<file path="src/rtl/tx_frame_scheduler.sv">
// Round-robin scheduler sharing one UART transmitter among N_CH capture channels.
// Each sample tick snapshots the fresh channels and sends them in rotating order, each with its own line config.
module tx_frame_scheduler #(
  parameter int unsigned N_CH    = 4,
  parameter int unsigned TIMEOUT = 16,
  parameter int unsigned IDX_W   = $clog2(N_CH)
) (
  input  logic                  clk,
  input  logic                  rst,
  input  logic                  sample_tick,
  input  logic [N_CH-1:0]       ch_valid,
  input  logic [8*N_CH-1:0]     ch_data,
  input  logic [6*N_CH-1:0]     ch_cfg,
  output logic [N_CH-1:0]       ch_ack,
  output logic [7:0]            tx_data,
  output logic [1:0]            tx_bd_sel,
  output logic [1:0]            tx_prty_sel,
  output logic                  tx_stop_sel,
  output logic                  tx_data_bit_sel,
  output logic                  tx_start,
  input  logic                  tx_busy,
  output logic [IDX_W-1:0]      tx_ch,
  output logic                  round_done,
  output logic                  overrun,
  output logic                  tx_err
);

  localparam int unsigned TMR_W = (TIMEOUT > 1) ? $clog2(TIMEOUT) : 1;
  localparam logic [IDX_W:0]   CNT_LAST = (IDX_W+1)'(N_CH - 1);
  localparam logic [TMR_W-1:0] TMR_LAST = TMR_W'(TIMEOUT - 1);

  typedef enum logic [2:0] {
    IDLE, SCAN, START, WAIT_BUSY, WAIT_DONE, NEXT, DONE
  } state_t;

  state_t            state;
  logic [N_CH-1:0]   pending;
  logic [IDX_W-1:0]  idx;
  logic [IDX_W:0]    cnt;
  logic [IDX_W-1:0]  rr_ptr;
  logic [TMR_W-1:0]  timer;

  logic [7:0]        data_arr [N_CH];
  logic [5:0]        cfg_arr  [N_CH];
  logic [IDX_W-1:0]  idx_inc;
  logic [IDX_W:0]    cnt_inc;
  logic              last_idx;

  // Flat channel buses viewed as per-channel arrays
  for (genvar i = 0; i < N_CH; i++) begin : g_unpack
    assign data_arr[i] = ch_data[8*i +: 8];
    assign cfg_arr[i]  = ch_cfg[6*i +: 6];
  end

  assign idx_inc  = IDX_W'(idx + 1'b1);
  assign cnt_inc  = (IDX_W+1)'(cnt + 1'b1);
  assign last_idx = (cnt == CNT_LAST);

  always_ff @(posedge clk) begin
    if (rst) begin
      state           <= IDLE;
      pending         <= '0;
      idx             <= '0;
      cnt             <= '0;
      rr_ptr          <= '0;
      timer           <= '0;
      ch_ack          <= '0;
      tx_data         <= '0;
      tx_bd_sel       <= '0;
      tx_prty_sel     <= '0;
      tx_stop_sel     <= 1'b0;
      tx_data_bit_sel <= 1'b0;
      tx_start        <= 1'b0;
      tx_ch           <= '0;
      round_done      <= 1'b0;
      overrun         <= 1'b0;
      tx_err          <= 1'b0;
    end else begin
      ch_ack     <= '0;
      tx_start   <= 1'b0;
      round_done <= 1'b0;

      // A tick outside IDLE (including DONE) is dropped but remembered
      if (sample_tick && (state != IDLE)) overrun <= 1'b1;

      case (state)
        IDLE: begin
          if (sample_tick) begin
            pending <= ch_valid;
            idx     <= rr_ptr;
            cnt     <= '0;
            state   <= SCAN;
          end
        end
        SCAN: begin
          if (pending[idx]) begin
            tx_data <= data_arr[idx];
            {tx_bd_sel, tx_prty_sel, tx_stop_sel, tx_data_bit_sel} <= cfg_arr[idx];
            tx_ch   <= idx;
            ch_ack  <= N_CH'(1'b1) << idx;
            state   <= START;
          end else begin
            // Empty slot skips straight on, costing one cycle
            idx   <= idx_inc;
            cnt   <= cnt_inc;
            state <= last_idx ? DONE : SCAN;
          end
        end
        START: begin
          tx_start <= 1'b1;
          timer    <= '0;
          state    <= WAIT_BUSY;
        end
        WAIT_BUSY: begin
          if (tx_busy) begin
            state <= WAIT_DONE;
          end else if (timer == TMR_LAST) begin
            tx_err <= 1'b1;
            state  <= NEXT;
          end else begin
            timer <= TMR_W'(timer + 1'b1);
          end
        end
        WAIT_DONE: begin
          if (!tx_busy) state <= NEXT;
        end
        NEXT: begin
          pending[idx] <= 1'b0;
          idx          <= idx_inc;
          cnt          <= cnt_inc;
          state        <= last_idx ? DONE : SCAN;
        end
        DONE: begin
          round_done <= 1'b1;
          rr_ptr     <= IDX_W'(rr_ptr + 1'b1);
          state      <= IDLE;
        end
        default: state <= IDLE;
      endcase
    end
  end

endmodule
</file>
<file path="config.mk">
export PLATFORM = ihp-sg13g2
export DESIGN_NAME = tx_frame_scheduler
export DESIGN_NICKNAME = d
export VERILOG_FILES = /design/src/rtl/tx_frame_scheduler.sv
export SDC_FILE = /design/constraint.sdc
export NUM_CORES = 1
export LEC_CHECK = 0
export BUFFER_PORTS_ARGS = -buffer_cell sg13g2_buf_2
export CORE_ASPECT_RATIO = 1.25
export CORE_MARGIN = 20
export CORE_UTILIZATION = 46
export DETAILED_ROUTE_END_ITERATION = 10
export GPL_TIMING_DRIVEN = 1
export PLACE_DENSITY = 0.71
export SYNTH_ARGS = -nofsm -noshare
export SYNTH_HDL_FRONTEND = slang
export SYNTH_SLANG_ARGS = --single-unit
</file>
<file path="constraint.sdc">
create_clock -name clk -period 3.05 [get_ports clk]
set_input_delay 0.1525 -clock clk [delete_from_list [all_inputs] [get_ports clk]]
set_output_delay 0.1525 -clock clk [all_outputs]
set_load 0.03 [all_outputs]
</file>
=== After elaboration in Yosys (flattened, before gate mapping) ===
Index checks and enable logic that the tools add are counted.

* Bits in latches: 0
* Output and inout bits: 24
* Register bits: 42
* Bits in writable memories: 0
* Memories: 0
* Bits in read-only memories: 0
* Input bits: 64

* Bitwise logic cells: 6
* Div/mod/pow operators: 0
* Shift-type cells: 1
* $lt $le $gt $ge: 3
* Mux-type cells: 30
* Equal/unequal tests: 14
* Reductions and logical operators: 14
* $mul: 0
* $add $sub $neg: 4

{| class="wikitable"
|+ Operator list
! kind !! number
|-
| two-way mux 3 bit || 8
|-
| case mux 3 bit (6 select lines) || 1
|-
| binary-select mux 8 bit (select 2 bit) || 1
|-
| two-way mux 8 bit || 2
|-
| case mux 4 bit (2 select lines) || 2
|-
| binary-select mux 6 bit (select 2 bit) || 1
|-
| two-way mux 4 bit || 3
|-
| two-way mux 6 bit || 2
|-
| AND reduction 3 bit || 4
|-
| inequality test 2 bit (second input constant) || 5
|-
| == test 3 x 2 -> 1 bit (second input constant) || 3
|-
| == test 3 bit (second input constant) || 3
|-
| case mux 3 bit (3 select lines) || 1
|-
| case mux 2 bit (3 select lines) || 1
|-
| nonzero test 3 bit || 2
|-
| adder 2 x 1 -> 2 bit (second input constant) || 2
|-
| adder 4 x 1 -> 4 bit (second input constant) || 1
|-
| bitwise AND 4 bit || 1
|-
| == test 4 bit (second input constant) || 1
|-
| two-way mux 1 bit || 4
|-
| two-way mux 2 bit || 2
|-
| inverter 4 bit || 1
|-
| AND reduction 2 bit || 2
|-
| nonzero test 2 bit || 2
|-
| 14 further kinds || 17
|}

=== Logic depth before layout (Yosys ltp) ===
Gate-level depths: netlist (run 1).

* Depth after elaboration: 7
* Mapped depth: 7

=== Worst setup path before layout (run 1) ===
Ideal clock, no wire load.

* Kind: reg2reg
* From: register idx[1]
* To: register cnt[2]
* Library setup time: 0.118 ns
* Path slack: 1.993 ns
* Data arrival time: 0.938 ns
* Stages on the path, launching flop included: 7
* Cells stage by stage: dfrbpq_1 buf_8 mux2_2 a22oi_1 buf_4 nand4_1 mux2_1

* Longest elaborated chain between the ends: 4

{| class="wikitable"
|+ RTL lines
! element !! line !! RTL
|-
| start, declared || 38 || <nowiki>logic [IDX_W-1:0] idx;</nowiki>
|-
| start signal, assigned || 90 || <nowiki>idx <= rr_ptr;</nowiki>
|-
| start signal, assigned || 104 || <nowiki>idx <= idx_inc;</nowiki>
|-
| start signal, assigned || 129 || <nowiki>idx <= idx_inc;</nowiki>
|-
| binary-select mux 1 bit (select 2 bit) || 96 || <nowiki>if (pending[idx]) begin</nowiki>
|-
| two-way mux 1 bit (not written as such) || 96 ||
|-
| inequality test 2 bit (no source line) || n/a ||
|-
| AND reduction 3 bit (no source line) || n/a ||
|-
| end signal, assigned || 105 || <nowiki>cnt <= cnt_inc;</nowiki>
|-
| end signal, assigned || 130 || <nowiki>cnt <= cnt_inc;</nowiki>
|-
| end, declared || 39 || <nowiki>logic [IDX_W:0] cnt;</nowiki>
|}

Every way passes these cells. The select of a mux whose other input is x is not followed.
A chain may end at the register's enable or synchronous reset.

=== Worst setup path in the final report (run 1) ===
* From: register idx[1]
* To: register tx_data[7]

* Longest elaborated chain between the ends: 4
* Elaborated cells between the ends (all ways): 7
* Those cells by class: mux (5); bitwise (1); reduce/logical (1)

{| class="wikitable"
|+ RTL lines
! element !! line !! RTL
|-
| inverter 2 -> 3 bit (not written as such) || 97 || <nowiki>tx_data <= data_arr[idx];</nowiki>
|-
| binary-select mux 8 bit (select 2 bit) || 97 ||
|-
| two-way mux 8 bit (not written as such) (2 in a row) || 97 ||
|-
| end signal, assigned || 97 ||
|-
| end, declared || 15 || <nowiki>output logic [7:0] tx_data,</nowiki>
|}

Several ways; a longest one is shown, not always the timed one. The select of a mux whose other input is x is not followed.

==> PnR_summary.wiki, run 1 <==
{| class="wikitable"
! Metric !! Value
|-
| Post-Syn Instances || 264
|-
| Measured slew at the worst slew-check pin || 0.356 ns
|-
| Relative slew slack || 85.8%
|-
| Number of nets in the layout || 470
|-
| Most Frequent Cell on Critical Path || buf_1
|-
| Distinct cell type count of the synthesized netlist || 28
|-
| Compound-Gate Fraction of Synth Area || 16.9%
|-
| Stage delay of the slowest cell on the critical path || 0.28 ns
|-
| Cell total after placement || 395
|-
| Reg2Reg Capture Point || tx_data[7]
|-
| Buffer cell driving the clock tree root || buf_4
|-
| Warning count from the yosys run || 1
|-
| Power Density || 215 mW/mm²
|-
| Post-route clock period utilization || 57.4%
|-
| Cell types occupying the most area after synthesis || dfrbpq_1 45%, mux4_1 13%, o21ai_1 7.8%, a21oi_1 7.0%, nor2_1 2.9%
|-
| Timing startpoint of the critical path || idx[1]
|-
| Number of global-route vias before repair || 2474
|-
| Setup Fix Bufs, Post-CTS || 0
|-
| Post-synthesis sequential element count || 42
|-
| Nature of the critical path endpoint || register
|-
| Initial standard-cell utilization of the core || 48.5%
|-
| P_leak || 252 nW
|-
| Hold depth || 2
|-
| Critical path type || register to register
|-
| Clock Skew || 0.00900 ns
|-
| Biggest fanout along the worst timing path || 8
|-
| Global-route usage over all layers || 7.37%
|-
| Fraction of the mapped netlist area in simple logic gates || 16.0%
|-
| Area of the die || 0.0195 mm²
|-
| 1st-iter DRT viols || 152
|-
| CTS Sinks || 42
|-
| Number of max-fanout violations in the final report || 0
|-
| Core area || 0.00940 mm²
|-
| Hold path startpoint || rst
|-
| Library cell occupying the most area in the post-synthesis netlist || dfrbpq_1
|-
| Sequential group share of total power || 63.5%
|-
| Worst Setup Start Kind || register
|-
| Antenna violation net count after detailed routing || 0
|-
| Floorplan die width || 129 µm
|-
| Critical path's slowest cell || dfrbpq_1
|-
| Post-synthesis instance area || 0.00456 mm²
|-
| Clock slew seen by the registers of the worst setup and hold paths || 0.05 ns
|-
| Share of the synthesized netlist area taken by xor and xnor gates || 0.636%
|-
| Clock tree buffer depth || 2
|-
| End of the worst hold path || tx_err
|-
| Dominant combinational cell family by area after synthesis || compound AO/OA/AOI/OAI gates
|-
| RSZ-0062 raised after global routing || no
|-
| Overall die height || 151 µm
|-
| Final Hold Viols || 0
|-
| First drt pass iteration count || 4
|-
| Weighted congestion at the end of routability-driven global placement || 0.608
|-
| Max IR drop VDD || 2.10 mV
|-
| Layout cell share with drive strength beyond 1 || 23.7%
|-
| Number of well-tap cells placed || 0
|-
| Count of hold buffers inserted by post-cts repair || 0
|-
| Number of pins with negative max-slew slack in the final report || 0
|-
| Number of maximum-capacitance violations || 0
|-
| Buffer and inverter count on the worst path || 3
|-
| Worst EP required || 3.15 ns
|-
| Share of total power consumed by net switching || 20.4%
|-
| # rows || 28
|-
| Sequential cell area fraction in the yosys report || 45.1%
|-
| Mux contribution to synthesized area || 14.2%
|-
| Maximum number of pins on one net before global-route repair || 9
|-
| TritonCTS clock tree || built
|-
| Switching power total || 0.000254 W
|-
| Share of the synthesized area in the top cell type || 45.1%
|-
| Total via count after detailed routing || 2344
|-
| Clock latency reported for the late side of the worst-skew pair || 0.23 ns
|-
| Final Routed Wirelength || 10300 µm
|-
| Total overflow reported by the global router || 0
|-
| Data arrival time of the critical path || 1.85 ns
|-
| Top delay family on crit path || buffers and inverters
|-
| Depth of the worst register-to-register path || 7
|-
| Final antenna diode count || 0
|-
| Port-buffer cells || 87
|-
| First-pass GRT wire length || 16100 µm
|-
| Internal reg-to-reg setup slack || 1.30 ns
|-
| Vias per cell || 5.72
|-
| Origin of the critical flop-to-flop path || idx[1]
|-
| DP Wirelength || 8530 µm
|-
| Wire length per cell || 25.2 µm
|-
| Result of the run || completed
|-
| Worst-path cell chain || buf_1, mux2_1, a22oi_1, buf_1, buf_1, o21ai_1, a21oi_1
|-
| Final instance count without filler cells || 410
|-
| Int Power || 0.000987 W
|-
| Total design power || 0.00124 W
|-
| Part of the total power dissipated in the clock network || 19.3%
|-
| Tmin final || 1.75 ns
|-
| CTS H-tree depth || 3
|-
| Setup TNS Final || 0 ns
|-
| Residual DRC count || 0
|-
| TritonCTS Buffers || 9
|-
| Area added between synthesis and finish || 26.3%
|-
| Number of ports placed on the die boundary || 88
|-
| Final Setup Violations || 0
|-
| F_max || 0.572 GHz
|-
| Mean area per synthesized cell || 17.3 µm²
|-
| Class of the tightest hold or removal check || input pin to register
|-
| Post-CTS resize count || 0
|-
| Logic gate share of total power || 17.2%
|-
| Number of antenna violations at the first check in global routing || 0
|}
==> cell families (layout without fill, tap and decap cells) <==
kind of cell	Yosys count	after routing
compound gates	82	82
simple gates	81	81
other cells	1	42
flops	42	42
buf+inv	37	142
xor+xnor	2	2
mux	19	19
==> per-stage QoR <==
step                      utilization (%)  instance area, µm²  setup slack, ns  hold WS, ns
after detailed placement             59.5                5600             1.36        0.279
after global routing                 61.3                5760             1.22       0.0747
final                                61.3                5760             1.30       0.0806
after floorplan                         -                4860             1.99        0.258
after global placement               59.5                5600             1.43        0.276
after CTS                            61.3                5760             1.33       0.0738
==> registers in the layout (all words and copies together), names as in the netlist <==
| name | count |
|---|---|
| idx | 2 |
| tx_prty_sel | 2 |
| tx_data_bit_sel | 1 |
| cnt | 3 |
| rr_ptr | 2 |
| tx_ch | 2 |
| tx_stop_sel | 1 |
| round_done | 1 |
| tx_data | 8 |
| timer | 4 |
| tx_err | 1 |
| overrun | 1 |
| pending | 4 |
| state | 3 |
| tx_bd_sel | 2 |
| ch_ack | 4 |
| tx_start | 1 |
==> cells in the mapped netlist <==
master / count
inv_1: 11
o21ai_1: 39
mux2_2: 1
nor2_1: 18
nand3b_1: 3
dfrbpq_1: 42
and3_1: 3
buf_8: 3
a221oi_1: 3
tiehi: 1
buf_2: 6
nor2b_1: 3
a22oi_1: 4
nor4_1: 8
mux4_1: 15
xor2_1: 2
nand4_1: 7
and2_1: 4
nand3_1: 8
buf_1: 15
and4_1: 1
buf_4: 2
a21o_1: 1
mux2_1: 3
nand2_1: 16
a21oi_1: 35
nand2b_1: 4
nor3_1: 6
==> per-layer routing <==
metal   up-vias  global-route usage (%)  wire length (µm)  share of wire [%]
Metal5        -                       0                 0                  0
Metal4        0                       0               250                2.4
Metal3       35                    11.8              4510                 44
Metal2     1050                    18.2              5570                 54
Metal1     1259                       -                 -                  -
==> how the worst max path moves through the flow <==
stage / to / cells past startpoint
2_1_floorplan: cnt[2] / 6
5_1_grt: tx_data[3] / 7
6_report: tx_data[7] / 7
3_5_place_dp: tx_data[7] / 7
4_1_cts: tx_data[7] / 7
3_3_place_gp: tx_data[3] / 7
==> cell usage in the layout (no fill, tap or decap) <==
cell type / instances
a21o_1: 1
a21oi_1: 35
a221oi_1: 3
a22oi_1: 4
and2_1: 4
and3_1: 3
and4_1: 1
buf_1: 29
buf_2: 87
buf_4: 9
dfrbpq_1: 42
inv_1: 17
mux2_1: 3
mux2_2: 1
mux4_1: 15
nand2_1: 16
nand2b_1: 4
nand3_1: 8
nand3b_1: 3
nand4_1: 7
nor2_1: 18
nor2b_1: 3
nor3_1: 6
nor4_1: 8
o21ai_1: 39
tiehi: 42
xor2_1: 2
==> power groups by stage <==
| stage | Sequential, W | Clock [W] | Combinational, W |
|---|---|---|---|
| after CTS | 0.000788 | 0.000246 | 0.000212 |
| after global placement | 0.000796 | 0 | 0.000208 |
| after detailed placement | 0.000797 | 0 | 0.000211 |
| after floorplan | 0.000800 | 0 | 0.000148 |
| final | 0.000788 | 0.000239 | 0.000213 |
| after global routing | 0.000789 | 0.000264 | 0.000232 |
==> area by class of cell <==
cell class / instances / area (µm²)
sequential: 42 / 2060
inverter: 11 / 59.9
timing repair buffer: 116 / 1000
tie: 42 / 305
clock buffer: 9 / 131
clock inverter: 6 / 32.7
multi-input combinational: 184 / 2170
fill: 510 / 3640
Note: power is estimated with default switching activity, not from simulation.
==> run 2, diff against run 1 <==
- ABC_AREA: unset -> 1
- PLACE_DENSITY: 0.71 -> 0.75
- clock period: 3.05 -> 1.6 ns (I/O delays scaled with it)
==> PnR_summary.wiki, run 2 <==
{| class="wikitable"
! Metric !! Value
|-
| Result of the run || completed
|-
| Number of well-tap cells placed || 0 (unchanged)
|-
| Leading cell type by number of instances after synthesis || o21ai_1
|-
| Final Hold Viols || 0 (unchanged)
|-
| Vias per cell || 5.33 (-6.8%)
|-
| Residual DRC count || 0 (unchanged)
|-
| Post-Syn Instances || 279 (+5.7%)
|-
| First-pass GRT wire length || 15000 µm (-7.3%)
|-
| Overall die height || 147 µm (-2.8%)
|-
| Data arrival time of the critical path || 1.40 ns (-0.45 ns)
|-
| Share of the synthesized area in the top cell type || 48.7% (+3.6 points)
|-
| Number of pins with negative max-slew slack in the final report || 0 (unchanged)
|-
| Class of the tightest hold or removal check || input pin to register
|-
| Initial standard-cell utilization of the core || 48.4% (-0.093 points)
|-
| Commonest cells after routing, fill and taps aside || 88 x buf_2, 46 x o21ai_1, 42 x dfrbpq_1, 42 x tiehi, 41 x inv_1
|-
| Mean area per synthesized cell || 15.1 µm² (-12%)
|-
| Relative slew slack || 92.1% (+6.3 points)
|-
| Total of fill cells in the finished design || 489 (-4.1%)
|-
| RSZ-0062 raised after global routing || no
|-
| Worst Setup Start Kind || register
|-
| Most common library cell in the layout ignoring fill and taps || buf_2
|-
| Library cell occupying the most area in the post-synthesis netlist || dfrbpq_1
|-
| Flip-flop cell with the highest count after synthesis || dfrbpq_1
|-
| P_leak || 224 nW (-11%)
|-
| CTS Sinks || 42 (unchanged)
|-
| Area of the die || 0.0185 mm² (-5.3%)
|-
| Final Setup Violations || 0 (unchanged)
|-
| Layout cell share with drive strength beyond 1 || 29.0% (+5.3 points)
|-
| Max FFs per register || 8 (unchanged)
|-
| Final Routed Wirelength || 9650 µm (-6.6%)
|-
| Floorplan die width || 126 µm (-2.6%)
|-
| Core area || 0.00872 mm² (-7.2%)
|-
| Setup Fix Bufs, Post-CTS || 0 (unchanged)
|-
| Clock slew seen by the registers of the worst setup and hold paths || 0.04 ns (about the same)
|-
| Number of antenna violations at the first check in global routing || 0 (unchanged)
|-
| Maximum number of pins on one net before global-route repair || 9 (unchanged)
|-
| Clock latency reported for the late side of the worst-skew pair || 0.23 ns (about the same)
|-
| Commonest cells in the synthesized netlist || 46 x o21ai_1, 42 x dfrbpq_1, 35 x inv_1, 34 x nand2_1, 25 x nor2_1
|-
| Number of nets in the layout || 495 (+5.3%)
|-
| CTS H-tree depth || 3 (unchanged)
|-
| Clock tree buffer depth || 2 (unchanged)
|-
| Distinct cell type count of the synthesized netlist || 27 (-3.6%)
|-
| Worst setup margin || 0.313 ns (-0.987 ns)
|-
| DP Wirelength || 7850 µm (-8.0%)
|-
| Cell types occupying the most area after synthesis || dfrbpq_1 49%, o21ai_1 9.9%, nand2_1 5.8%, a21oi_2 4.8%, a221oi_1 4.8%
|-
| Antenna violation net count after detailed routing || 0 (unchanged)
|-
| 1st-iter DRT viols || 169 (+11%)
|-
| Total via count after detailed routing || 2319 (-1.1%)
|-
| Post-route clock period utilization || 80.4% (+23 points)
|-
| Post-synthesis instance area || 0.00422 mm² (-7.4%)
|-
| Biggest fanout along the worst timing path || 8 (unchanged)
|-
| Measured slew at the worst slew-check pin || 0.198 ns (-0.158 ns)
|-
| Buffer cell driving the clock tree root || buf_4
|-
| Number of maximum-capacitance violations || 0 (unchanged)
|-
| Number of ports placed on the die boundary || 88 (unchanged)
|-
| First drt pass iteration count || 4 (unchanged)
|-
| TritonCTS Buffers || 9 (unchanged)
|-
| Port-buffer cells || 87 (unchanged)
|-
| Number of max-fanout violations in the final report || 0 (unchanged)
|-
| Power Density || 475 mW/mm² (+120%)
|-
| Critical path type || register to register
|-
| F_max || 0.777 GHz (+36%)
|-
| Worst hold slack after final layout || 0.0418 ns (-0.0389 ns)
|-
| Nature of the critical path endpoint || register
|-
| Worst slack at placement || 0.332 ns (-1.03 ns)
|-
| Number of global-route vias before repair || 2409 (-2.6%)
|-
| Worst EP required || 1.71 ns (-1.44 ns)
|-
| TritonCTS clock tree || built
|-
| Area added between synthesis and finish || 30.5%
|-
| Post-synthesis sequential element count || 42 (unchanged)
|-
| Sequential cell area fraction in the yosys report || 48.7% (+3.6 points)
|-
| Clock Skew || 0.00457 ns (-0.00443 ns)
|-
| Global-route usage over all layers || 7.47% (+0.10 points)
|-
| Max IR drop VDD || 4.13 mV (+97%)
|-
| Final antenna diode count || 0 (unchanged)
|-
| Largest register by flop count || tx_data
|-
| Warning count from the yosys run || 1 (unchanged)
|-
| Wire length per cell || 22.2 µm (-12%)
|-
| Tmin final || 1.29 ns (-0.463 ns)
|-
| Setup TNS Final || 0 ns (unchanged)
|-
| Weighted congestion at the end of routability-driven global placement || 0.621 (+2.2%)
|-
| Total overflow reported by the global router || 0 (unchanged)
|-
| # rows || 27 (-3.6%)
|}
[run 2: cell types whose count changed in the layout (fill, tap and decap cells not counted), sizes merged, moves of 6 or more]
cell	delta
inv	+28
nand2	+23
mux4	-15
a221oi	+11
nor2	+11
buf	-8
nor4	-8
o21ai	+7
nand4	-6
[run 2: final timing paths]
check / from / endpoint / slack [ns] / cells past startpoint
hold / removal: sample_tick / overrun / 0.04 / 3
setup reg to reg: idx[0] / tx_data[2] / 0.31 / 9
hold reg to reg: overrun / overrun / 0.29 / 2
setup / recovery: idx[0] / tx_data[2] / 0.31 / 9
[run 2: cells by family after synthesis]
group / Yosys count / share of synthesized area, %
AOI/OAI and AO/OA: 96 / 24.4
and+or+nand+nor: 92 / 18.0
other: 1 / 0.172
DFF: 42 / 48.7
buffers and inverters: 48 / 8.76
[run 2: repair_timing]
action,CTS,global route
endpoints found under the hold margin,0,2
gates resized for setup,0,0
hold buffers,0,1
[run 2: through the flow]
step | utilization (%) | instance area (µm²) | cells | power [W]
after CTS | 63.0 | 5500 | 434 | 0.00263
after global placement | 61.2 | 5330 | 419 | 0.00216
after detailed placement | 61.2 | 5330 | 419 | 0.00217
after floorplan | - | 4520 | 320 | 0.00198
after global routing | 63.2 | 5510 | 435 | 0.00276
final | 63.2 | 5510 | 435 | 0.00262
[run 2: layer usage]
| metal | track usage, % | up-vias | part of all wire, % | wire length, µm |
|---|---|---|---|---|
| Metal5 | 0 | - | 0 | 0 |
| Metal2 | 18.1 | 1006 | 50 | 4850 |
| Metal1 | - | 1251 | - | - |
| Metal4 | 0 | 0 | 2.4 | 233 |
| Metal3 | 12.5 | 62 | 47 | 4560 |
[run 2: critical path: stages, from the launching register on]
cell and delay (ns):
dfrbpq_1 0.24, nor2_1 0.11, nand2_1 0.07, o21ai_1 0.06, nor2_1 0.08, nor2b_2 0.16
buf_2 0.18, buf_8 0.11, o21ai_1 0.08, a21oi_2 0.07
[run 2: report_power, final]
| group | total (W) | internal [W] | switching, W |
|---|---|---|---|
| combinational | 0.000579 | 0.000210 | 0.000369 |
| sequential | 0.00158 | 0.00153 | 0.0000429 |
| clock | 0.000462 | 0.000218 | 0.000244 |
[run 2: final cells by class]
cell class / count / area, µm² / share of cell area, %
flip-flops and latches: 42 / 2060 / 37.3
inverters: 39 / 223 / 4.05
tie cells: 42 / 305 / 5.53
clock inverters: 6 / 32.7 / 0.592
repair buffers: 109 / 976 / 17.7
multi-input cells: 188 / 1790 / 32.4
clock buffers: 9 / 131 / 2.37
